The PDK used here is IHP SG13G2 with a modified .lib file: the timing, capacitance and power values were changed, while the .lef, .gds and wire RC files are unchanged. All results below are for the modified .lib, and differ from what the original PDK gives.

--- config.mk ---
export PLATFORM = ihp-sg13g2
export DESIGN_NAME = obstacle_scheduler
export DESIGN_NICKNAME = d
export VERILOG_FILES = /design/src/rtl/game_pkg.sv /design/src/rtl/obstacle_slot.sv /design/src/rtl/obstacle_scheduler.sv
export SDC_FILE = /design/constraint.sdc
export NUM_CORES = 1
export LEC_CHECK = 0
export BUFFER_PORTS_ARGS = -buffer_cell sg13g2_buf_4
export CAP_MARGIN = 20
export CORE_ASPECT_RATIO = 1.4
export CORE_MARGIN = 25
export CORE_UTILIZATION = 55
export DETAILED_ROUTE_END_ITERATION = 12
export GPL_ROUTABILITY_DRIVEN = 0
export LIB_FILES = /design/modified/sg13g2_stdcell_typ_1p20V_25C.lib
export PLACE_DENSITY = 0.75
export SYNTH_ARGS = -nofsm -noshare
export SYNTH_HDL_FRONTEND = slang
export SYNTH_SLANG_ARGS = --single-unit
--- constraint.sdc ---
create_clock -name CLK -period 8.5 [get_ports CLK]
set_clock_uncertainty 0.2 [all_clocks]
set_input_delay 1.7 -clock CLK [delete_from_list [all_inputs] [get_ports CLK]]
set_output_delay 1.7 -clock CLK [all_outputs]
set_load 0.01 [all_outputs]
--- src/rtl/game_pkg.sv ---
// Shared game definitions: raster geometry widths, colour indices and game-state encodings.
package game_pkg;

    // Raster coordinate width and pixel colour-index width minus one
    localparam int CORDW = 10;
    localparam int CIDXW = 3;

    // Colour index constants used by the sprite generators
    localparam logic [3:0] CIDX_BG       = 4'b0000;
    localparam logic [3:0] CIDX_PLAYER   = 4'b0100;
    localparam logic [3:0] CIDX_OBSTACLE = 4'b1000;
    localparam logic [3:0] CIDX_TEXT     = 4'b1111;

    // Top-level game state encoding
    typedef enum logic [1:0] {
        GS_IDLE = 2'd0,
        GS_PLAY = 2'd1,
        GS_OVER = 2'd2
    } game_state_t;

    // Add a small count to a 16-bit counter, sticking at all-ones instead of wrapping
    function automatic logic [15:0] sat_add16(input logic [15:0] a, input logic [3:0] b);
        logic [16:0] sum;
        sum = {1'b0, a} + 17'(b);
        return sum[16] ? 16'hFFFF : sum[15:0];
    endfunction

endpackage

--- src/rtl/obstacle_slot.sv ---
// One obstacle slot: occupancy, horizontal position, lane, and the pixel-coverage compare.
module obstacle_slot #(
    parameter int CORDW      = 10,
    parameter int X_START    = 700,
    parameter int X_END      = 80,
    parameter int OBS_W      = 16,
    parameter int OBS_H      = 8,
    parameter int LANE_Y0    = 160,
    parameter int LANE_PITCH = 45
) (
    input  logic             CLK,
    input  logic             RESET_N,
    input  logic             clr,
    input  logic             run,
    input  logic             tick_move,
    input  logic [3:0]       speed,
    input  logic             spawn,
    input  logic [1:0]       spawn_lane,
    input  logic [CORDW-1:0] hc,
    input  logic [CORDW-1:0] vc,
    output logic             active,
    output logic             covered,
    output logic             retire
);
    import game_pkg::*;

    logic             active_reg;
    logic [CORDW-1:0] x_reg;
    logic [1:0]       lane_reg;
    logic [CORDW:0]   y_lo;

    // One extra bit on every compare so x+width and X_END+speed never wrap
    assign y_lo   = (CORDW+1)'(LANE_Y0) + (CORDW+1)'(lane_reg) * (CORDW+1)'(LANE_PITCH);
    assign active = active_reg;

    assign covered = active_reg
                  && ({1'b0, hc} >= {1'b0, x_reg})
                  && ({1'b0, hc} <= {1'b0, x_reg} + (CORDW+1)'(OBS_W - 1))
                  && ({1'b0, vc} >= y_lo)
                  && ({1'b0, vc} <= y_lo + (CORDW+1)'(OBS_H - 1));

    // x - speed <= X_END rewritten as x <= X_END + speed so nothing underflows
    assign retire = run && tick_move && active_reg
                 && ({1'b0, x_reg} <= (CORDW+1)'(X_END) + (CORDW+1)'(speed));

    // Slot state: restart/spawn reload the slot, a retiring move frees it, otherwise it slides left
    always_ff @(posedge CLK or negedge RESET_N) begin
        if (!RESET_N) begin
            active_reg <= 1'b0;
            x_reg      <= CORDW'(X_START);
            lane_reg   <= 2'd0;
        end else if (clr) begin
            active_reg <= 1'b0;
            x_reg      <= CORDW'(X_START);
            lane_reg   <= 2'd0;
        end else if (spawn) begin
            active_reg <= 1'b1;
            x_reg      <= CORDW'(X_START);
            lane_reg   <= spawn_lane;
        end else if (retire) begin
            active_reg <= 1'b0;
        end else if (run && tick_move && active_reg) begin
            x_reg      <= x_reg - CORDW'(speed);
        end
    end

endmodule

--- src/rtl/obstacle_scheduler.sv ---
// Obstacle scheduler: spawns obstacles into free slots, moves and retires them, draws them and flags collisions.
module obstacle_scheduler #(
    parameter int NSLOT      = 3,
    parameter int NLANE      = 3,
    parameter int CORDW      = game_pkg::CORDW,
    parameter int CIDXW      = game_pkg::CIDXW,
    parameter int COOLDOWN   = 18,
    parameter int X_START    = 700,
    parameter int X_END      = 80,
    parameter int OBS_W      = 16,
    parameter int OBS_H      = 8,
    parameter int LANE_Y0    = 160,
    parameter int LANE_PITCH = 45,
    parameter logic [CIDXW:0] COLOR = 4'b1000
) (
    input  logic             CLK,
    input  logic             RESET_N,
    input  logic             run,
    input  logic             clr,
    input  logic             tick_spawn,
    input  logic             tick_move,
    input  logic [3:0]       speed,
    input  logic [12:0]      rand_val,
    input  logic [CORDW-1:0] hc,
    input  logic [CORDW-1:0] vc,
    input  logic             player_on,
    output logic [CIDXW:0]   obstacle_pix,
    output logic [NSLOT-1:0] active,
    output logic             hit,
    output logic [15:0]      passed
);
    import game_pkg::*;

    localparam int CDW = $clog2(COOLDOWN + 1);

    // Reject parameter sets the motion logic cannot handle
    generate
        if (X_START <= X_END) begin : g_bad_x
            $error("obstacle_scheduler: X_START must be greater than X_END");
        end
        if (NSLOT < 1 || NSLOT > 8) begin : g_bad_nslot
            $error("obstacle_scheduler: NSLOT must be 1..8");
        end
        if (NLANE < 1 || NLANE > 4) begin : g_bad_nlane
            $error("obstacle_scheduler: NLANE must be 1..4");
        end
    endgenerate

    logic [NSLOT-1:0] covered_w;
    logic [NSLOT-1:0] retire_w;
    logic [NSLOT-1:0] free_sel;
    logic             free_found;
    logic             spawn_go;
    logic [1:0]       spawn_lane;
    logic [3:0]       retire_cnt;
    logic [CDW-1:0]   cooldown_reg;
    logic [15:0]      passed_reg;
    logic             hit_reg;
    logic [CIDXW:0]   pix_reg;

    assign spawn_lane   = 2'(rand_val % 13'(NLANE));
    assign spawn_go     = run && tick_spawn && !clr && free_found
                       && (cooldown_reg == CDW'(COOLDOWN));
    assign passed       = passed_reg;
    assign hit          = hit_reg;
    assign obstacle_pix = pix_reg;

    // Lowest-index free slot, judged on occupancy before this edge so a retiring slot waits a cycle
    always_comb begin
        free_sel   = '0;
        free_found = 1'b0;
        for (int i = 0; i < NSLOT; i++) begin
            if (!active[i] && !free_found) begin
                free_sel[i] = 1'b1;
                free_found  = 1'b1;
            end
        end
    end

    // Number of slots leaving the field on this edge
    always_comb begin
        retire_cnt = '0;
        for (int i = 0; i < NSLOT; i++) begin
            retire_cnt = retire_cnt + 4'(retire_w[i]);
        end
    end

    generate
        for (genvar gi = 0; gi < NSLOT; gi++) begin : g_slot
            obstacle_slot #(
                .CORDW      (CORDW),
                .X_START    (X_START),
                .X_END      (X_END),
                .OBS_W      (OBS_W),
                .OBS_H      (OBS_H),
                .LANE_Y0    (LANE_Y0),
                .LANE_PITCH (LANE_PITCH)
            ) u_slot (
                .CLK        (CLK),
                .RESET_N    (RESET_N),
                .clr        (clr),
                .run        (run),
                .tick_move  (tick_move),
                .speed      (speed),
                .spawn      (spawn_go && free_sel[gi]),
                .spawn_lane (spawn_lane),
                .hc         (hc),
                .vc         (vc),
                .active     (active[gi]),
                .covered    (covered_w[gi]),
                .retire     (retire_w[gi])
            );
        end
    endgenerate

    // Cooldown: counts spawn ticks up to COOLDOWN, holds there while full, clears on a spawn
    always_ff @(posedge CLK or negedge RESET_N) begin
        if (!RESET_N) begin
            cooldown_reg <= '0;
        end else if (clr) begin
            cooldown_reg <= '0;
        end else if (spawn_go) begin
            cooldown_reg <= '0;
        end else if (run && tick_spawn && (cooldown_reg < CDW'(COOLDOWN))) begin
            cooldown_reg <= cooldown_reg + 1'b1;
        end
    end

    // Retired-obstacle score, saturating
    always_ff @(posedge CLK or negedge RESET_N) begin
        if (!RESET_N) begin
            passed_reg <= '0;
        end else if (clr) begin
            passed_reg <= '0;
        end else begin
            passed_reg <= sat_add16(passed_reg, retire_cnt);
        end
    end

    // Sticky collision flag: player pixel overlapping any obstacle pixel while running
    always_ff @(posedge CLK or negedge RESET_N) begin
        if (!RESET_N) begin
            hit_reg <= 1'b0;
        end else if (clr) begin
            hit_reg <= 1'b0;
        end else if (run && player_on && (|covered_w)) begin
            hit_reg <= 1'b1;
        end
    end

    // Obstacle pixel, one cycle behind hc/vc, drawn even while the game is paused
    always_ff @(posedge CLK or negedge RESET_N) begin
        if (!RESET_N) begin
            pix_reg <= '0;
        end else if (clr) begin
            pix_reg <= '0;
        end else begin
            pix_reg <= (|covered_w) ? COLOR : '0;
        end
    end

endmodule

--- ihp-sg13g2_excerpts/config.mk ---
# Excerpt of ihp-sg13g2/config.mk
# A value set with ?= is a default, which the design's own settings replace.
export DONT_USE_CELLS += \
sg13g2_lgcp_1 \
sg13g2_sighold \
sg13g2_slgcp_1 \
sg13g2_dfrbp_2
export IO_PLACER_V ?= Metal2
export IO_PLACER_H ?= Metal3
export MIN_ROUTING_LAYER    ?= Metal2
export MAX_ROUTING_LAYER    ?= Metal5
--- ihp-sg13g2_excerpts/tech.lef ---
# Excerpt of ihp-sg13g2/lef/sg13g2_tech.lef
LAYER Metal1
  TYPE ROUTING ;
  DIRECTION HORIZONTAL ;
  PITCH 0.42 ;
  WIDTH 0.16 ;
END Metal1
LAYER Metal2
  TYPE ROUTING ;
  DIRECTION VERTICAL ;
  PITCH 0.48 ;
  WIDTH 0.20 ;
END Metal2
LAYER Metal3
  TYPE ROUTING ;
  DIRECTION HORIZONTAL ;
  PITCH 0.42 ;
  WIDTH 0.20 ;
END Metal3
LAYER Metal4
  TYPE ROUTING ;
  DIRECTION VERTICAL ;
  PITCH 0.48 ;
  WIDTH 0.20 ;
END Metal4
LAYER Metal5
  TYPE ROUTING ;
  DIRECTION HORIZONTAL ;
  PITCH 0.42 ;
  WIDTH 0.20 ;
END Metal5
# Excerpt of ihp-sg13g2/lef/sg13g2_stdcell.lef
SITE CoreSite
  CLASS CORE ;
  SIZE 0.48 BY 3.78 ;
END CoreSite
--- ihp-sg13g2_excerpts/setRC.tcl ---
# Excerpt of ihp-sg13g2/setRC.tcl
# Resistance in kohm and capacitance in pF, per um of wire. Final timing uses extracted values instead.
set_layer_rc -layer Metal2 -resistance 2.53519E-03 -capacitance 1.69121E-04
set_layer_rc -layer Metal3 -resistance 1.54329E-03 -capacitance 1.82832E-04
set_layer_rc -layer Metal4 -resistance 6.31424E-04 -capacitance 1.66454E-04
set_layer_rc -layer Metal5 -resistance 6.84051E-04 -capacitance 8.57431E-05
set_wire_rc -signal -resistance 2.07259E-03 -capacitance 1.73072E-04
set_wire_rc -clock -resistance 2.48603E-03 -capacitance 1.44812E-04
--- ihp-sg13g2_excerpts/modified/cells.lib ---
/* modified .lib (not the original values) */
/* An excerpt, not the whole library; the values are the modified ones that the flow read. Cells:
   for some kinds of gate, the type with the most instances after synthesis (run 1). It also covers
   part of the worst setup path after layout (run 1). Some of that path's arcs have their delay
   table, with only the index points near the path's slews and loads. Of an arc's conditions, only
   those that set its delay on the path are kept. The other tables are samples, cut to their first
   index points. Other cells, attributes and tables are omitted. */
/* /design/modified/sg13g2_stdcell_typ_1p20V_25C.lib (modified) */
library (sg13g2_stdcell_typ_1p20V_25C) {
  delay_model : table_lookup;
  capacitive_load_unit (1,pf);
  leakage_power_unit : "1pW";
  time_unit : "1ns";
  voltage_unit : "1V";
  input_threshold_pct_fall : 50;
  input_threshold_pct_rise : 50;
  nom_voltage : 1.2;
  output_threshold_pct_fall : 50;
  output_threshold_pct_rise : 50;
  slew_lower_threshold_pct_fall : 20;
  slew_lower_threshold_pct_rise : 20;
  slew_upper_threshold_pct_fall : 80;
  slew_upper_threshold_pct_rise : 80;
  power_lut_template (POWER_7x7ds1) {
    variable_1 : input_transition_time;
    variable_2 : total_output_net_capacitance;
  }
  lu_table_template (TIMING_DELAY_7x7ds1) {
    variable_1 : input_net_transition;
    variable_2 : total_output_net_capacitance;
  }
  power_lut_template (passive_POWER_7x1ds1) {
    variable_1 : input_transition_time;
  }
  cell (sg13g2_a21oi_1) {
    area : 9.072;
    cell_leakage_power : 81.2787;
    pin (Y) {
      direction : "output";
      function : "!((A1*A2)+B1)";
      max_capacitance : 0.3;
      internal_power () {
        related_pin : "B1";
        rise_power (POWER_7x7ds1) {
          index_1 ("0.0186, 0.0966");
          index_2 ("0.001, 0.0234");
          values ( \
            "0.00315284, 0.00378189", \
            "0.00306927, 0.00343201" \
          );
        }
      }
    }
    pin (A1) {
      direction : "input";
      capacitance : 0.00331531;
    }
    pin (A2) {
      direction : "input";
      capacitance : 0.00335444;
    }
    pin (B1) {
      direction : "input";
      capacitance : 0.00316612;
    }
  }
  cell (sg13g2_a22oi_1) {
    area : 10.8486;
    pin (Y) {
      direction : "output";
      function : "!((A1*A2)+(B1*B2))";
      max_capacitance : 0.3;
      timing () {
        related_pin : "B2";
        timing_sense : negative_unate;
        timing_type : combinational;
        when : "(A1 * !A2)";
        cell_fall (TIMING_DELAY_7x7ds1) {
          index_1 ("0.0186, 0.0966");
          index_2 ("0.001, 0.0234, 0.039");
          values ( \
            "0.038409, 0.142644, 0.213716", \
            "0.0664338, 0.189165, 0.261005" \
          );
        }
      }
    }
    pin (A1) {
      direction : "input";
      capacitance : 0.00341397;
    }
    pin (A2) {
      direction : "input";
      capacitance : 0.00340526;
    }
    pin (B1) {
      direction : "input";
      capacitance : 0.00334166;
    }
    pin (B2) {
      direction : "input";
      capacitance : 0.00331693;
    }
  }
  cell (sg13g2_and2_1) {
    area : 9.072;
    cell_leakage_power : 86.6943;
    pin (X) {
      direction : "output";
      function : "(A*B)";
      max_capacitance : 0.3;
      timing () {
        related_pin : "A";
        timing_sense : positive_unate;
        timing_type : combinational;
        cell_rise (TIMING_DELAY_7x7ds1) {
          index_1 ("0.0186, 0.0966, 0.174");
          index_2 ("0.001, 0.0234, 0.039");
          values ( \
            "0.0729272, 0.14859, 0.196664", \
            "0.108336, 0.18507, 0.233059", \
            "0.131572, 0.209215, 0.257453" \
          );
        }
      }
    }
    pin (A) {
      direction : "input";
      capacitance : 0.00226288;
    }
    pin (B) {
      direction : "input";
      capacitance : 0.00225715;
    }
  }
  cell (sg13g2_buf_1) {
    area : 7.2576;
    cell_leakage_power : 69.4997;
    pin (X) {
      direction : "output";
      function : "A";
      max_capacitance : 0.3;
      timing () {
        related_pin : "A";
        timing_sense : positive_unate;
        timing_type : combinational;
        cell_fall (TIMING_DELAY_7x7ds1) {
          index_1 ("0.3294, 0.6408, 1.263");
          index_2 ("0.039, 0.0648, 0.108");
          values ( \
            "0.22037, 0.275721, 0.367864", \
            "0.261379, 0.316598, 0.40842", \
            "0.31601, 0.371592, 0.463299" \
          );
        }
      }
    }
    pin (A) {
      direction : "input";
      capacitance : 0.00192388;
    }
  }
  cell (sg13g2_dfrbpq_1) {
    area : 48.9888;
    cell_leakage_power : 219.522;
    pin (Q) {
      direction : "output";
      function : "IQ";
      max_capacitance : 0.3;
      timing () {
        related_pin : "CLK";
        timing_sense : non_unate;
        timing_type : rising_edge;
        cell_rise (TIMING_DELAY_7x7ds1) {
          index_1 ("0.0186, 0.0966, 0.174");
          index_2 ("0.001, 0.0234, 0.039");
          values ( \
            "0.2204, 0.312394, 0.37347", \
            "0.273375, 0.36618, 0.427419", \
            "0.309568, 0.402202, 0.463426" \
          );
        }
      }
    }
    pin (CLK) {
      direction : "input";
      capacitance : 0.0025758;
      internal_power () {
        rise_power (passive_POWER_7x1ds1) {
          index_1 ("0.0186, 0.0966, 0.174");
          values ( \
            "0.0133666, 0.0128992, 0.0129311" \
          );
        }
      }
    }
    pin (D) {
      direction : "input";
      capacitance : 0.00132025;
    }
    pin (RESET_B) {
      direction : "input";
      capacitance : 0.00473059;
    }
    ff (IQ,IQN) {
      clear : "RESET_B'";
      clocked_on : "CLK";
      next_state : "D";
    }
  }
  cell (sg13g2_inv_1) {
    area : 5.4432;
    cell_leakage_power : 26.4613;
    pin (Y) {
      direction : "output";
      function : "!(A)";
      max_capacitance : 0.3;
      timing () {
        related_pin : "A";
        timing_sense : negative_unate;
        timing_type : combinational;
        cell_rise (TIMING_DELAY_7x7ds1) {
          index_1 ("0.0186, 0.0966, 0.174");
          index_2 ("0.001, 0.0234, 0.039");
          values ( \
            "0.0246776, 0.101876, 0.153764", \
            "0.0478001, 0.152855, 0.20681", \
            "0.0593512, 0.193236, 0.253484" \
          );
        }
      }
    }
    pin (A) {
      direction : "input";
      capacitance : 0.00232263;
    }
  }
  cell (sg13g2_mux2_1) {
    area : 18.144;
    cell_leakage_power : 108.389;
    pin (X) {
      direction : "output";
      function : "(!S*A0)+(S*A1)";
      max_capacitance : 0.3;
      timing () {
        related_pin : "A0";
        timing_sense : positive_unate;
        timing_type : combinational;
        cell_rise (TIMING_DELAY_7x7ds1) {
          index_1 ("0.0186, 0.0966, 0.174");
          index_2 ("0.001, 0.0234, 0.039");
          values ( \
            "0.0839835, 0.159055, 0.206242", \
            "0.121735, 0.19716, 0.24445", \
            "0.147425, 0.2238, 0.271242" \
          );
        }
      }
    }
    pin (A0) {
      direction : "input";
      capacitance : 0.00308641;
    }
    pin (A1) {
      direction : "input";
      capacitance : 0.00320192;
    }
    pin (S) {
      direction : "input";
      capacitance : 0.00560584;
    }
  }
  cell (sg13g2_nand2_1) {
    area : 7.2576;
    cell_leakage_power : 31.6858;
    pin (Y) {
      direction : "output";
      function : "!(A*B)";
      max_capacitance : 0.3;
    }
    pin (A) {
      direction : "input";
      capacitance : 0.00274163;
    }
    pin (B) {
      direction : "input";
      capacitance : 0.00282921;
    }
  }
  cell (sg13g2_nand2b_2) {
    area : 14.5152;
    pin (Y) {
      direction : "output";
      function : "!(!A_N*B)";
      max_capacitance : 0.6;
      timing () {
        related_pin : "B";
        timing_sense : negative_unate;
        timing_type : combinational;
        cell_fall (TIMING_DELAY_7x7ds1) {
          index_1 ("0.0186, 0.0966, 0.174");
          index_2 ("0.001, 0.0468, 0.078");
          values ( \
            "0.0225471, 0.105859, 0.160571", \
            "0.0398097, 0.139708, 0.195038", \
            "0.0493996, 0.169129, 0.227828" \
          );
        }
      }
    }
    pin (A_N) {
      direction : "input";
      capacitance : 0.0020897;
    }
    pin (B) {
      direction : "input";
      capacitance : 0.00533488;
    }
  }
  cell (sg13g2_nor2_1) {
    area : 7.2576;
    cell_leakage_power : 37.3156;
    pin (Y) {
      direction : "output";
      function : "!(A+B)";
      max_capacitance : 0.3;
      timing () {
        related_pin : "B";
        timing_sense : negative_unate;
        timing_type : combinational;
        cell_rise (TIMING_DELAY_7x7ds1) {
          index_1 ("0.174, 0.3294");
          index_2 ("0.001, 0.0234, 0.039");
          values ( \
            "0.106011, 0.354673, 0.491894", \
            "0.131305, 0.442299, 0.593706" \
          );
        }
      }
    }
    pin (A) {
      direction : "input";
      capacitance : 0.00246295;
    }
    pin (B) {
      direction : "input";
      capacitance : 0.00236444;
    }
  }
  cell (sg13g2_o21ai_1) {
    area : 9.072;
    cell_leakage_power : 78.5168;
    pin (Y) {
      direction : "output";
      function : "!((A1+A2)*B1)";
      max_capacitance : 0.3;
      timing () {
        related_pin : "A2";
        timing_sense : negative_unate;
        timing_type : combinational;
        cell_rise (TIMING_DELAY_7x7ds1) {
          index_1 ("0.0186, 0.0966");
          index_2 ("0.001, 0.0234");
          values ( \
            "0.0538051, 0.199055", \
            "0.0808656, 0.231833" \
          );
        }
      }
      internal_power () {
        related_pin : "B1";
        rise_power (POWER_7x7ds1) {
          index_1 ("0.0186, 0.0966, 0.174");
          index_2 ("0.001, 0.0234");
          values ( \
            "0.00314157, 0.00409425", \
            "0.00285707, 0.00365642", \
            "0.00313213, 0.00338808" \
          );
        }
      }
    }
    pin (A1) {
      direction : "input";
      capacitance : 0.00273096;
    }
    pin (A2) {
      direction : "input";
      capacitance : 0.00270589;
    }
    pin (B1) {
      direction : "input";
      capacitance : 0.0025998;
    }
  }
  cell (sg13g2_or3_1) {
    area : 12.7008;
    cell_leakage_power : 58.523;
    pin (X) {
      direction : "output";
      function : "(A+B+C)";
      max_capacitance : 0.3;
    }
    pin (A) {
      direction : "input";
      capacitance : 0.00249046;
    }
    pin (B) {
      direction : "input";
      capacitance : 0.00242652;
    }
    pin (C) {
      direction : "input";
      capacitance : 0.00230696;
    }
  }
  cell (sg13g2_or4_1) {
    area : 14.5152;
    pin (X) {
      direction : "output";
      function : "(A+B+C+D)";
      max_capacitance : 0.3;
      timing () {
        related_pin : "C";
        timing_sense : positive_unate;
        timing_type : combinational;
        cell_rise (TIMING_DELAY_7x7ds1) {
          index_1 ("0.174, 0.3294");
          index_2 ("0.001, 0.0234");
          values ( \
            "0.153454, 0.23557", \
            "0.198308, 0.283884" \
          );
        }
      }
    }
    pin (A) {
      direction : "input";
      capacitance : 0.00248434;
    }
    pin (B) {
      direction : "input";
      capacitance : 0.00239726;
    }
    pin (C) {
      direction : "input";
      capacitance : 0.00236581;
    }
    pin (D) {
      direction : "input";
      capacitance : 0.002287;
    }
  }
  cell (sg13g2_tielo) {
    area : 7.2576;
    cell_leakage_power : 23.7177;
    pin (L_LO) {
      direction : "output";
      function : "0";
    }
  }
  cell (sg13g2_xnor2_1) {
    area : 14.5152;
    cell_leakage_power : 74.0115;
    pin (Y) {
      direction : "output";
      function : "!(A^B)";
      max_capacitance : 0.3;
      timing () {
        related_pin : "A";
        timing_sense : non_unate;
        timing_type : combinational;
        cell_rise (TIMING_DELAY_7x7ds1) {
          index_1 ("0.0186, 0.0966, 0.174");
          index_2 ("0.001, 0.0234, 0.039");
          values ( \
            "0.0549401, 0.188279, 0.27911", \
            "0.0827572, 0.220769, 0.311968", \
            "0.100038, 0.248831, 0.340817" \
          );
        }
      }
    }
    pin (A) {
      direction : "input";
      capacitance : 0.00612775;
    }
    pin (B) {
      direction : "input";
      capacitance : 0.00554626;
    }
  }
}
The following results are with the modified .lib, not the original.
After elaboration in Yosys (flattened, before gate mapping)
Index checks and enable logic that the tools add are counted.
Cells by class
  $add $sub $neg: 17
  magnitude comparators: 16
  $mul: 3
  muxes and demuxes: 41
  div/mod/pow operators: 1
  equality and inequality tests: 4
  reductions and logical operators: 50
Operators by type and width (number)
  10-bit 2-to-1 mux: 12
  10-bit by 11-bit less-or-equal comparator with 1-bit output: 9
  10-bit by 4-bit adder with 11-bit output (second input constant): 3
  11-bit by 3-bit adder with 11-bit output (second input constant): 3
  10-bit by 11-bit greater-or-equal comparator with 1-bit output: 3
  16-bit 2-to-1 mux: 2
  1-bit logical AND: 31
  10-bit greater-or-equal comparator: 3
  10-bit by 4-bit subtractor with 10-bit output: 3
  8-bit by 8-bit adder with 9-bit output (first input constant): 3
  2-bit by 6-bit multiplier with 8-bit output (second input constant): 3
  3-bit nonzero test: 7
  16-bit by 3-bit adder with 17-bit output: 1
  1-bit 2-to-1 mux: 16
  5-bit 2-to-1 mux: 3
  13-bit by 2-bit modulo with 13-bit output (second input constant): 1
  2-bit 2-to-1 mux: 6
  3-bit by 2-bit inequality test with 1-bit output (second input constant): 3
  7-bit by 4-bit adder with 8-bit output (first input constant): 1
  4-bit 2-to-1 mux: 2
  2-bit nonzero test: 4
  2-bit AND reduction: 3
  5-bit by 1-bit adder with 5-bit output (second input constant): 1
  5-bit equality test (second input constant): 1
  other kinds (5): 8
Storage, ports and cells
  input bits: 44
  logic and storage cells: 145
  output and inout bits: 24
  register bits after elaboration: 65

Longest topological paths before layout
Gate-level depths: netlist (run 1).
  depth in word-level cells: 11
  depth in mapped cells: 15
  mapped depth without buffers: 11

Cells and area by module
Synthesis (run 1) repeated with hierarchy kept, for this count alone.
Second synthesis, totals
  cell total of the unflattened synthesis: 990
  area, all modules: 12253.4 um^2
By module, submodules not included
  obstacle_slot: area each 2978.9 um^2, cells an instance 252, times used 3, seq. area each 636.9 um^2
  obstacle_scheduler: area each 3316.5 um^2, cells an instance 234, times used 1, seq. area each 1126.7 um^2

Worst setup path before layout (run 1)
No wires, ideal clock.
  path kind: in2reg
  from: input rand_val[9]
  to: register g_slot[2].u_slot.lane_reg[1]
  slack: 4.558 ns
  required time: 8.121 ns
  setup time: 0.179 ns
  stages: 14
  arrival: 3.562 ns
  buffers on the path: 3
  cell sequence: buf_2 -> xnor2_1 -> and2_1 -> or4_1 -> buf_2 -> a21oi_1 -> nor4_1 -> nor4_2 -> nor2_1 -> nor4_1 -> a22oi_1 -> buf_2 -> mux2_1 -> o21ai_1
Between the ends
  word-level cells in the longest chain between the ends: 3
Ends and longest elaborated chain
  start, declared: RTL line obstacle_scheduler.sv:23  | input logic [12:0] rand_val,
  13-bit by 2-bit modulo with 13-bit output: RTL line obstacle_scheduler.sv:61  | assign spawn_lane = 2'(rand_val % 13'(NLANE));
  2-bit 2-to-1 mux: RTL line obstacle_slot.sv:56  | end else if (spawn) begin
  2-bit 2-to-1 mux: RTL line obstacle_slot.sv:52  | end else if (clr) begin
  end signal, assigned: RTL line obstacle_slot.sv:59  | lane_reg <= spawn_lane;
  end, declared: RTL line obstacle_slot.sv:29  | logic [1:0] lane_reg;
No other way between the ends. The select of a mux whose other input is x is not followed.
A chain may end at the register's enable or synchronous reset.

Worst setup path after layout (run 1)
  from: input speed[0]
  to: register passed_reg[12] (netlist: passed[12])
Between the ends
  word-level cells in the longest chain between the ends: 8
  elaborated cells on any way between the ends: 12
  those cells by class: add/sub: 4; order compare: 3; mux: 2; reduce/logical: 3
Ends and longest elaborated chain
  start, declared: RTL line obstacle_scheduler.sv:22  | input logic [3:0] speed,
  7-bit by 4-bit adder with 8-bit output *: RTL line obstacle_slot.sv:44  | && ({1'b0, x_reg} <= (CORDW+1)'(X_END) + (CORDW+1)'(speed));
  10-bit by 11-bit less-or-equal comparator with 1-bit output: RTL line obstacle_slot.sv:44
  1-bit logical AND: RTL line obstacle_slot.sv:44
  1-bit by 1-bit adder with 2-bit output: RTL line obstacle_scheduler.sv:84  | retire_cnt = retire_cnt + 4'(retire_w[i]);
  2-bit by 1-bit adder with 3-bit output *: RTL line obstacle_scheduler.sv:84
  16-bit by 3-bit adder with 17-bit output *: RTL line game_pkg.sv:24  | sum = {1'b0, a} + 17'(b);
  16-bit 2-to-1 mux *: RTL line game_pkg.sv:25  | return sum[16] ? 16'hFFFF : sum[15:0];
  16-bit 2-to-1 mux *: RTL line obstacle_scheduler.sv:133  | end else if (clr) begin
  end signal, assigned: RTL line obstacle_scheduler.sv:136  | passed_reg <= sat_add16(passed_reg, retire_cnt);
  end, declared: RTL line obstacle_scheduler.sv:57  | logic [15:0] passed_reg;
Mark *: on every way between the ends. The rest lies on a longest branch, timed or not.

Cells and area after synthesis (run 1), for the excerpt's cell types
Cells by type
  o21ai_1: number 115, area of all instances 1043.3 um^2
  a21oi_1: number 92, area of all instances 834.6 um^2
  buf_1: number 87, area of all instances 631.4 um^2
  nor2_1: number 84, area of all instances 609.6 um^2
  nand2_1: number 76, area of all instances 551.6 um^2
  dfrbpq_1: number 62, area of all instances 3037.3 um^2
  inv_1: number 59, area of all instances 321.1 um^2
  xnor2_1: number 40, area of all instances 580.6 um^2
  and2_1: number 22, area of all instances 199.6 um^2
  a22oi_1: number 20, area of all instances 217.0 um^2
  or3_1: number 11, area of all instances 139.7 um^2
  mux2_1: number 7, area of all instances 127.0 um^2
  or4_1: number 6, area of all instances 87.1 um^2
  nand2b_2: number 2, area of all instances 29.0 um^2
  tielo: number 1, area of all instances 7.3 um^2
  types not in the excerpt (22): number 319, area of all instances 3576.2 um^2
  total: number 1003, area of all instances 11992.4 um^2

Cell delays on the worst setup path of the routed design (run 1)
Loads are pin plus wire capacitance. Wire resistance can move a delay away from a plain table lookup.
Launch
  path kind: in2reg
  arrival at the input port: 1.7000 ns
Arc by arc
  buf_4: pins A to X, edges rise to rise, input wire delay 0.0001 ns, input slew 0.0002 ns, load capacitance 0.0138 pF, arc delay 0.0686 ns, arrival at the output 1.7687 ns
  buf_1: pins A to X, edges rise to rise, input wire delay 0.0001 ns, input slew 0.0287 ns, load capacitance 0.0290 pF, arc delay 0.1296 ns, arrival at the output 1.8984 ns
  nand2b_2: pins B to Y, edges rise to fall, input wire delay 0.0004 ns, input slew 0.1188 ns, load capacitance 0.0208 pF, arc delay 0.0881 ns, arrival at the output 1.9869 ns
  a221oi_1: pins B1 to Y, edges fall to rise, input wire delay 0.0001 ns, input slew 0.0712 ns, load capacitance 0.0099 pF, arc delay 0.2155 ns, arrival at the output 2.2025 ns
  nor3_1: pins C to Y, edges rise to fall, input wire delay 0.0000 ns, input slew 0.2133 ns, load capacitance 0.0046 pF, arc delay 0.1206 ns, arrival at the output 2.3231 ns
  o21ai_1: pins A2 to Y, edges fall to rise, input wire delay 0.0000 ns, input slew 0.0850 ns, load capacitance 0.0223 pF, arc delay 0.2195 ns, arrival at the output 2.5426 ns
  or4_1: pins C to X, edges rise to rise, input wire delay 0.0004 ns, input slew 0.2283 ns, load capacitance 0.0152 pF, arc delay 0.2217 ns, arrival at the output 2.7648 ns
  a22oi_1: pins B2 to Y, edges rise to fall, input wire delay 0.0001 ns, input slew 0.0906 ns, load capacitance 0.0163 pF, arc delay 0.1470 ns, arrival at the output 2.9118 ns
  nor2_1: pins B to Y, edges fall to rise, input wire delay 0.0002 ns, input slew 0.1754 ns, load capacitance 0.0042 pF, arc delay 0.1414 ns, arrival at the output 3.0535 ns
  a221oi_1: pins B1 to Y, edges rise to fall, input wire delay 0.0000 ns, input slew 0.1169 ns, load capacitance 0.0296 pF, arc delay 0.2424 ns, arrival at the output 3.2959 ns
  nor4_2: pins D to Y, edges fall to rise, input wire delay 0.0008 ns, input slew 0.2312 ns, load capacitance 0.0218 pF, arc delay 0.3748 ns, arrival at the output 3.6715 ns
  nand4_1: pins D to Y, edges rise to fall, input wire delay 0.0001 ns, input slew 0.3762 ns, load capacitance 0.0375 pF, arc delay 0.3933 ns, arrival at the output 4.0648 ns
  buf_1: pins A to X, edges fall to fall, input wire delay 0.0001 ns, input slew 0.3624 ns, load capacitance 0.0598 pF, arc delay 0.2689 ns, arrival at the output 4.3338 ns
  a21oi_1: pins A2 to Y, edges fall to rise, input wire delay 0.0004 ns, input slew 0.1829 ns, load capacitance 0.0022 pF, arc delay 0.1212 ns, arrival at the output 4.4554 ns
At the end point
  arrival: 4.4554 ns
  required time: 8.3757 ns
  slack: 3.9203 ns

The following results are with the modified .lib, not the original.
==> flow_summary.json, run 1 <==
{
  "fillers": 1220,
  "max_cap_viol_count": 0,
  "wl_metal2_um": 14070,
  "p_sw_share_pct": 16.12,
  "yosys-top-cells-area": "dfrbpq_1 25%, o21ai_1 8.7%, a21oi_1 7.0%",
  "ff2ff_path_depth": 12,
  "cp-end-kind": "register",
  "metal2_usage_pct": 23.84,
  "grt_most_used_layer": "Metal2",
  "synth.largest_area_cell": "dfrbpq_1",
  "drc_errors": 0,
  "multiInputGateArea_um2": 7758,
  "vdd_drop_max_mv": 1.128,
  "holdPathEnd": "g_slot[1].u_slot.x_reg[2]",
  "hp-class": "register to register",
  "relSlewSlack_pct": 76.10,
  "dr_wl_metal3_um": 9934,
  "cts_tree": "done",
  "htreeDepth": 4,
  "dieHeight_um": 224.7,
  "vias": 6987,
  "grt_max_degree": 17,
  "hp-start": "g_slot[1].u_slot.x_reg[2]",
  "outcome": "finished with violations",
  "path_class": "input pin to register",
  "ys_seq_area_share_pct": 25.33,
  "antenna_found_initial": 0,
  "rrSetupSlack_ns": 5.18,
  "routed_wl_um": 25250,
  "maxSlewViolCount": 0,
  "numPortBuffers": 64,
  "synth-seq-cells": 62,
  "dp_hpwl_um": 20080,
  "die_x_um": 174.8,
  "worst_skew_pair.late_latency_ns": 0.26,
  "tightest_slew_ns": 0.5992,
  "path_cells": "buf_4, buf_1, nand2b_2, a221oi_1, nor3_1, o21ai_1, or4_1, a22oi_1, nor2_1, a221oi_1, nor4_2, nand4_1, buf_1, a21oi_1",
  "syn_to_final_growth_pct": 10.92,
  "dieArea_um2": 39280,
  "dr.pass1.iters": 5,
  "grt_pass1_vias": 6544,
  "register_area_um2": 3037,
  "yosysTopAreaCellShare_pct": 25.33,
  "clock_sinks": 62,
  "worst_ep_arrival_time_ns": 4.46,
  "clk_pin_slew_ns": 0.02,
  "p_seq_share_pct": 48.9,
  "postSynthCellCount": 1003,
  "cellPowerDensity_nw_per_um2": 73.94,
  "cts_resized": 0,
  "r2r-end": "passed[12]",
  "wl_per_cell_um": 24.19,
  "ioPinCount": 68,
  "r2r-start": "g_slot[1].u_slot.x_reg[2]",
  "metal4_usage_pct": 0.02246,
  "viasPerCell": 6.693,
  "grt_usage_pct": 8.582,
  "clkPwrFrac_pct": 38.9,
  "p_int_uw": 824.8,
  "drv_fanout": 1,
  "violations": "max-fanout violations",
  "critPathLaunchType": "input pin",
  "largest_reg_flops": 30,
  "metal3_usage_pct": 11.81,
  "holdPathStages": 2,
  "max_freq_mhz": 218.4,
  "root_buffer": "buf_8",
  "diodes": 0,
  "hold_buffers": 0,
  "p_leak_uw": 0.2486,
  "metal4_length_um": 1248,
  "core_um2": 21150,
  "taps": 0,
  "grt.overflow.total": 0,
  "grt_first_pass_wirelength_um": 40800,
  "fin_util_pct": 62.91,
  "hold_viol_final": 0,
  "synth_area_um2": 11990,
  "rsz0062_at_grt": "no",
  "drive_above_1_share_pct": 10.06,
  "fin_nets": 1088,
  "clockBufferDepth": 2,
  "cts_made_buffers": 17,
  "cp.required_ns": 8.38,
  "switching_power_uw": 158.5,
  "dr.first_iter.drc_count": 460,
  "slowest_delay_ns": 0.39,
  "avgSynthCellArea_um2": 11.96,
  "initial_utilization_pct": 56.71,
  "drtAntennaViolNets": 0,
  "power_frac_comb_pct": 12.2,
  "tns_ns": 0,
  "fin_crit_ns": 4.580,
  "whs_ns": 0.1983,
  "yosys_warnings": 1,
  "post-cts-setup-buffers": 0,
  "setup_violations": 0,
  "crit_fanout": 8,
  "final.period_utilization_pct": 53.88,
  "synth_ff_type": "dfrbpq_1",
  "rows": 45,
  "slowest_stage": "nand4_1",
  "synth.distinct_cells": 37
}
-- power by group through the flow --
stage	logic (uW)	registers [uW]	clock network, uW
global route	131	481	400
CTS	118	481	387
finish	120	481	383
global placement	117	485	0
detailed placement	118	485	0
floorplan	89.5	485	0
-- worst max path at each step --
stage	startpoint	endpoint	slack [ns]	depth (start not counted)
after detailed placement	speed[0]	passed[12]	3.72	14
after global routing	speed[0]	passed[0]	3.67	14
after CTS	speed[0]	passed[12]	3.99	14
after floorplan	rand_val[9]	g_slot[2].u_slot.lane_reg[1]	4.56	14
final	speed[0]	passed[12]	3.92	14
after global placement	speed[0]	passed[12]	3.81	14
-- placed cells by master (no fill, tap or decap), types with 6 or more instances in the layout --
cell	Yosys	layout
buf_1	87	63
buf_16	0	16
and2_1	22	22
and4_1	8	8
nor2b_1	32	32
dfrbpq_1	62	62
xor2_1	7	7
a22oi_1	20	20
nand2b_1	31	31
nand3_1	38	38
nor2_1	84	84
buf_4	7	64
or4_1	6	6
nand2_1	76	76
or2_1	11	11
a21oi_1	92	92
a21oi_2	12	12
and3_1	13	13
mux2_1	7	7
a21o_1	27	27
a221oi_1	33	33
inv_1	59	61
nand3b_1	11	11
xnor2_1	40	40
nor4_1	24	24
nand4_1	16	16
or3_1	11	11
nor3_1	26	26
o21ai_1	115	115
-- worst max-delay path: cells and delay by family --
kind / cells / cell delay (ns)
AO/OA/AOI/OAI: 5 / 0.95
buffers and inverters: 3 / 0.47
AND/OR/NAND/NOR: 6 / 1.33
-- synthesized netlist by cell type, types with 8 or more instances --
master and count:
nand3b_1 11, buf_2 13, or2_1 11, nand2_1 76
xnor2_1 40, buf_1 87, a21oi_2 12, nor4_1 24
dfrbpq_1 62, and2_1 22, o21ai_1 115, a21oi_1 92
nand3_1 38, nand2b_1 31, a22oi_1 20, and3_1 13
nand4_1 16, and4_1 8, a221oi_1 33, inv_1 59
or3_1 11, nor2b_1 32, a21o_1 27, nor3_1 26
nor2_1 84
-- metal layers --
layer | vias to the layer above | share of wire [%]
Metal5 | - | 0
Metal1 | 3623 | -
Metal3 | 211 | 39
Metal4 | 0 | 4.9
Metal2 | 3153 | 56
-- final cells by class --
type,count,share of cell area (%)
Inverter,61,2.550
Timing Repair Buffer,127,10.42
Tie cell,3,0.1637
Multi-Input combinational cell,772,58.32
Clock inverter,2,0.08183
Clock buffer,17,5.633
Sequential cell,62,22.83
-- stage by stage --
step                      cell area (um2)  setup WS [ns]  power, uW  instances
after floorplan                     12010          4.558      574.1       1005
after global placement              12540          3.809      601.7       1025
after detailed placement            12540          3.723      602.7       1025
after CTS                           13300          3.989      986.6       1044
after global routing                13300          3.669       1012       1044
final                               13300          3.920      983.6       1044
-- cell families (layout without fill, tap and decap cells) --
| family | Yosys count | in the layout | share of synthesized area (%) |
|---|---|---|---|
| other | 1 | 3 | 0.06052 |
| multiplexers | 7 | 7 | 1.059 |
| AO/OA/AOI/OAI | 299 | 299 | 25.77 |
| AND/OR/NAND/NOR | 419 | 419 | 32.17 |
| XOR/XNOR | 47 | 47 | 5.689 |
| flip-flops | 62 | 62 | 25.33 |
| buffers and inverters | 168 | 207 | 9.925 |
Power figures use the tool's default switching activity.
==> run 2, diff against run 1 <==
--- a/config.mk
+++ b/config.mk
@@ -13,7 +13,7 @@
 export DETAILED_ROUTE_END_ITERATION = 12
 export GPL_ROUTABILITY_DRIVEN = 0
 export LIB_FILES = /design/modified/sg13g2_stdcell_typ_1p20V_25C.lib
-export PLACE_DENSITY = 0.75
+export PLACE_DENSITY = 0.78
 export SYNTH_ARGS = -nofsm -noshare
 export SYNTH_HDL_FRONTEND = slang
 export SYNTH_SLANG_ARGS = --single-unit
==> constraint.sdc (replaced) <==
create_clock -name CLK -period 3.9 [get_ports CLK]
set_clock_uncertainty 0.2 [all_clocks]
set_input_delay 0.78 -clock CLK [delete_from_list [all_inputs] [get_ports CLK]]
set_output_delay 0.78 -clock CLK [all_outputs]
set_load 0.01 [all_outputs]
The following results are with the modified .lib, not the original.
==> flow_summary.json, run 2 (synthesis results as in run 1) <==
{
  "outcome": "finished with violations",
  "violations": "max-fanout violations",
  "largest_reg_flops": 30,
  "critPathLaunchType": "input pin",
  "cp.required_ns": 3.78,
  "worst_ep_arrival_time_ns": 3.19,
  "grt.overflow.total": 0,
  "cts_tree": "done",
  "hold_buffers": 0,
  "rsz0062_at_grt": "no",
  "tns_ns": 0,
  "drtAntennaViolNets": 0,
  "cp-end-kind": "register",
  "fin_crit_ns": 3.305,
  "maxSlewViolCount": 0,
  "hold_viol_final": 0,
  "root_buffer": "buf_8",
  "dr.pass1.iters": 5,
  "vias": 7177,
  "grt_max_degree": 17,
  "p_sw_share_pct": 16.42,
  "routed_wl_um": 25430,
  "drc_errors": 0,
  "worst_skew_pair.late_latency_ns": 0.26,
  "dr.first_iter.drc_count": 501,
  "dp_hpwl_um": 20090,
  "final_common_cell": "o21ai_1",
  "grt_first_pass_wirelength_um": 41360,
  "relSlewSlack_pct": 78.10,
  "rows": 45,
  "p_int_uw": 1798,
  "cellPowerDensity_nw_per_um2": 161.3,
  "viasPerCell": 6.842,
  "htreeDepth": 4,
  "critPathTopFamily": "simple AND/OR/NAND/NOR gates",
  "path_cells": "buf_4, inv_4, a221oi_1, nor3_1, o21ai_1, or4_1, a22oi_1, nor2_1, a221oi_1, nor4_2, nand4_1, buf_1, a21oi_2",
  "slowest_stage": "nand4_1",
  "taps": 0,
  "switching_power_uw": 353.4,
  "post-cts-setup-buffers": 0,
  "power_frac_comb_pct": 12.1,
  "dieArea_um2": 39280,
  "worst-path-buf-inv": 3,
  "diodes": 0,
  "metal4_usage_pct": 0.2471,
  "metal2_usage_pct": 25.39,
  "die_x_um": 174.8,
  "max_freq_mhz": 302.6,
  "grt_most_used_layer": "Metal2",
  "clk_pin_slew_ns": 0.02,
  "drive_above_1_share_pct": 10.01,
  "clkPwrFrac_pct": 39.2,
  "clockBufferDepth": 2,
  "drv_fanout": 1,
  "clock_sinks": 62,
  "fillers": 1170,
  "p_seq_share_pct": 48.7,
  "antenna_found_initial": 0,
  "dieHeight_um": 224.7,
  "fin_nets": 1093,
  "hp-class": "register to register",
  "grt_usage_pct": 8.750,
  "final_cell_mix": "115 x o21ai_1, 92 x a21oi_1, 84 x nor2_1",
  "place_ws_ns": 0.3163,
  "core_um2": 21150,
  "tightest_slew_ns": 0.5491,
  "slowest_delay_ns": 0.39,
  "grt_pass1_vias": 6689,
  "crit_fanout": 8,
  "syn_to_final_growth_pct": 11.23,
  "cts_resized": 0,
  "metal3_usage_pct": 11.02,
  "cts_made_buffers": 17,
  "vdd_drop_max_mv": 5.172,
  "wl_per_cell_um": 24.24,
  "cpMostUsedCell": "a221oi_1",
  "worst_slack_ns": 0.5952,
  "p_leak_uw": 0.2533,
  "setup_violations": 0,
  "ioPinCount": 68,
  "whs_ns": 0.2068,
  "final_area_um2": 13340,
  "numPortBuffers": 64,
  "max_cap_viol_count": 0,
  "initial_utilization_pct": 56.71,
  "finalNonFillerCells": 1049,
  "placed_cell_area_um2": 12580,
  "path_class": "input pin to register",
  "place_inst": 1030,
  "final.period_utilization_pct": 84.74
}
-- run 2: layout make-up --
| type | count | area (um2) | area share [%] |
|---|---|---|---|
| Timing Repair Buffer | 132 | 1422 | 10.66 |
| Tie cell | 3 | 21.77 | 0.1632 |
| Multi-Input combinational cell | 772 | 7758 | 58.16 |
| Clock inverter | 2 | 10.89 | 0.08161 |
| Clock buffer | 17 | 749.3 | 5.618 |
| Sequential cell | 62 | 3037 | 22.77 |
| Inverter | 61 | 339.3 | 2.544 |
-- run 2: stage by stage --
| step | power (uW) | util [%] |
|---|---|---|
| 2_1_floorplan | 1251 | - |
| 3_3_place_gp | 1311 | 59.49 |
| 3_5_place_dp | 1314 | 59.49 |
| 4_1_cts | 2162 | 63.08 |
| 5_1_grt | 2216 | 63.08 |
| 6_report | 2152 | 63.08 |
-- run 2: path summary, 6_finish.rpt --
path | start | endpoint | slack [ns] | cells past startpoint
min in group asynchronous | RESET_N | g_slot[0].u_slot.x_reg[0] | 0.56 | 1
worst min register to register | g_slot[2].u_slot.x_reg[7] | g_slot[2].u_slot.x_reg[7] | 0.21 | 1
worst max register to register | g_slot[1].u_slot.x_reg[2] | passed[1] | 0.81 | 12
max in group asynchronous | RESET_N | g_slot[2].u_slot.lane_reg[1] | 2.17 | 4
worst min-delay path | g_slot[2].u_slot.x_reg[7] | g_slot[2].u_slot.x_reg[7] | 0.21 | 1
worst max-delay path | speed[2] | passed[1] | 0.60 | 13
-- run 2: worst register-to-register path, delay by kind of cell, from the launching register on --
family                 cells  stage delay, ns
buffers and inverters      2            0.36
AOI/OAI and AO/OA          5            0.84
DFF                        1            0.30
and+or+nand+nor            5            1.21
-- run 2: per-layer routing --
| layer | share of wire, % | wire, um |
|---|---|---|
| Metal2 | 57 | 14390 |
| Metal5 | 0 | 0 |
| Metal3 | 37 | 9305 |
| Metal4 | 6.8 | 1732 |
-- run 2: power by group through the flow --
| stage | sequential [uW] | clock (uW) | combinational (uW) |
|---|---|---|---|
| after detailed placement | 1060 | 0 | 257 |
| after global placement | 1060 | 0 | 254 |
| after CTS | 1050 | 855 | 259 |
| after floorplan | 1060 | 0 | 195 |
| final | 1050 | 843 | 260 |
| after global routing | 1050 | 881 | 287 |
==> run 3, diff against run 2 <==
==> constraint.sdc (replaced) <==
create_clock -name CLK -period 3 [get_ports CLK]
set_clock_uncertainty 0.2 [all_clocks]
set_input_delay 0.6 -clock CLK [delete_from_list [all_inputs] [get_ports CLK]]
set_output_delay 0.6 -clock CLK [all_outputs]
set_load 0.01 [all_outputs]
The following results are with the modified .lib, not the original.
==> flow_summary.json, run 3 (synthesis results as in run 1) <==
{
  "outcome": "finished with violations",
  "violations": "max-fanout violations",
  "rows": 45,
  "worst_skew_pair.late_latency_ns": 0.26,
  "root_buffer": "buf_8",
  "cellPowerDensity_nw_per_um2": 206.4,
  "dr.first_iter.drc_count": 552,
  "clockBufferDepth": 2,
  "path_cells": "buf_4, nand2b_2, a221oi_1, nor3_1, o21ai_1, or4_1, nand4_1, a21oi_2, a221oi_1, buf_2, nor4_2, nand4_1, buf_1, a21oi_1",
  "antenna_found_initial": 0,
  "p_seq_share_pct": 48.5,
  "ioPinCount": 68,
  "cts_resized": 0,
  "drtAntennaViolNets": 0,
  "dieArea_um2": 39280,
  "clk_pin_slew_ns": 0.02,
  "dr.pass1.iters": 5,
  "rsz0062_at_grt": "no",
  "hold_viol_final": 0,
  "cts_tree": "done",
  "power_frac_comb_pct": 12.6,
  "vias": 7330,
  "hp-class": "register to register",
  "finalPower_uw": 2811,
  "drive_above_1_share_pct": 10.24,
  "clkPwrFrac_pct": 38.9,
  "grt_pass1_vias": 6646,
  "grt_usage_pct": 8.930,
  "die_x_um": 174.8,
  "fin_nets": 1128,
  "placed_cell_area_um2": 12840,
  "critPathLaunchType": "input pin",
  "worst_ep_arrival_time_ns": 2.70,
  "numPortBuffers": 64,
  "hold_buffers": 0,
  "initial_utilization_pct": 56.71,
  "drv_fanout": 1,
  "p_sw_share_pct": 16.51,
  "grt_first_pass_wirelength_um": 41880,
  "largest_reg_flops": 30,
  "post-cts-setup-buffers": 0,
  "clock_sinks": 62,
  "cp.required_ns": 2.87,
  "drc_errors": 0,
  "final.period_utilization_pct": 94.25,
  "whs_ns": 0.1849,
  "grt_max_degree": 17,
  "switching_power_uw": 463.9,
  "cp-end-kind": "register",
  "dieHeight_um": 224.7,
  "grt.overflow.total": 0,
  "vdd_drop_max_mv": 7.128,
  "htreeDepth": 4,
  "path_class": "input pin to register",
  "p_leak_uw": 0.2470,
  "relSlewSlack_pct": 82.76,
  "routed_wl_um": 26190,
  "final_common_cell": "o21ai_1",
  "maxSlewViolCount": 0,
  "setup_violations": 0,
  "max_freq_mhz": 353.7,
  "viasPerCell": 6.762,
  "dp_hpwl_um": 21070,
  "slowest_delay_ns": 0.24,
  "syn_to_final_growth_pct": 13.53,
  "final_cell_mix": "115 x o21ai_1, 99 x buf_1, 92 x a21oi_1",
  "diodes": 0,
  "crit_fanout": 8,
  "p_int_uw": 2346,
  "fin_crit_ns": 2.828,
  "taps": 0,
  "fin_util_pct": 64.38,
  "final_area_um2": 13620,
  "cts_made_buffers": 17,
  "max_cap_viol_count": 0,
  "tightest_slew_ns": 0.4323,
  "core_um2": 21150,
  "slowest_stage": "a221oi_1",
  "wl_per_cell_um": 24.16
}
## run 3: cell types whose count changed in the layout (fill, tap and decap cells not counted), sizes merged
cell / before / now
buf: 149 / 184
## run 3: final timing paths
check,startpoint,end,slack (ns),cells after the start
min,g_slot[1].u_slot.x_reg[2],g_slot[1].u_slot.x_reg[2],0.18,2
min in group asynchronous,RESET_N,g_slot[0].u_slot.x_reg[1],0.39,1
min reg2reg,g_slot[1].u_slot.x_reg[2],g_slot[1].u_slot.x_reg[2],0.18,2
max in group asynchronous,RESET_N,obstacle_pix[3],1.53,4
max reg2reg,g_slot[1].u_slot.x_reg[2],passed[12],0.22,13
max,speed[1],passed[12],0.17,14
## run 3: through the flow
stage / TNS [ns] / instances / setup slack, ns
floorplan: 0 / 1005 / 0.1580
global placement: -0.03623 / 1065 / -0.01649
detailed placement: -0.5730 / 1065 / -0.09424
CTS: 0 / 1084 / 0.1571
global route: 0 / 1084 / 0.01694
finish: 0 / 1084 / 0.1724
## run 3: power by group through the flow
stage / clock [uW] / combinational [uW] / sequential [uW]
floorplan: 0 / 253 / 1370
finish: 1090 / 354 / 1360
CTS: 1110 / 349 / 1360
global route: 1140 / 386 / 1360
detailed placement: 0 / 347 / 1370
global placement: 0 / 343 / 1370
## run 3: critical path: cells and delay by family
family                 cells  cell delay, ns
AND/OR/NAND/NOR            6            0.90
buffers and inverters      3            0.43
AO/OA/AOI/OAI              5            0.74
## run 3: per-layer routing
metal | up-vias | track usage, % | wire (um)
Metal2 | 3326 | 26.54 | 15110
Metal1 | 3706 | - | -
Metal3 | 296 | 10.85 | 9426
Metal4 | 2 | 0.1348 | 1600
Metal5 | - | 0 | 48
## run 3: cell type report
cell class	instances	area, um2
Multi-Input combinational cell	772	7773
Clock buffer	17	749.3
Sequential cell	62	3037
Clock inverter	2	10.89
Fill cell	1158	7532
Inverter	61	339.3
Timing Repair Buffer	167	1684
Tie cell	3	21.77
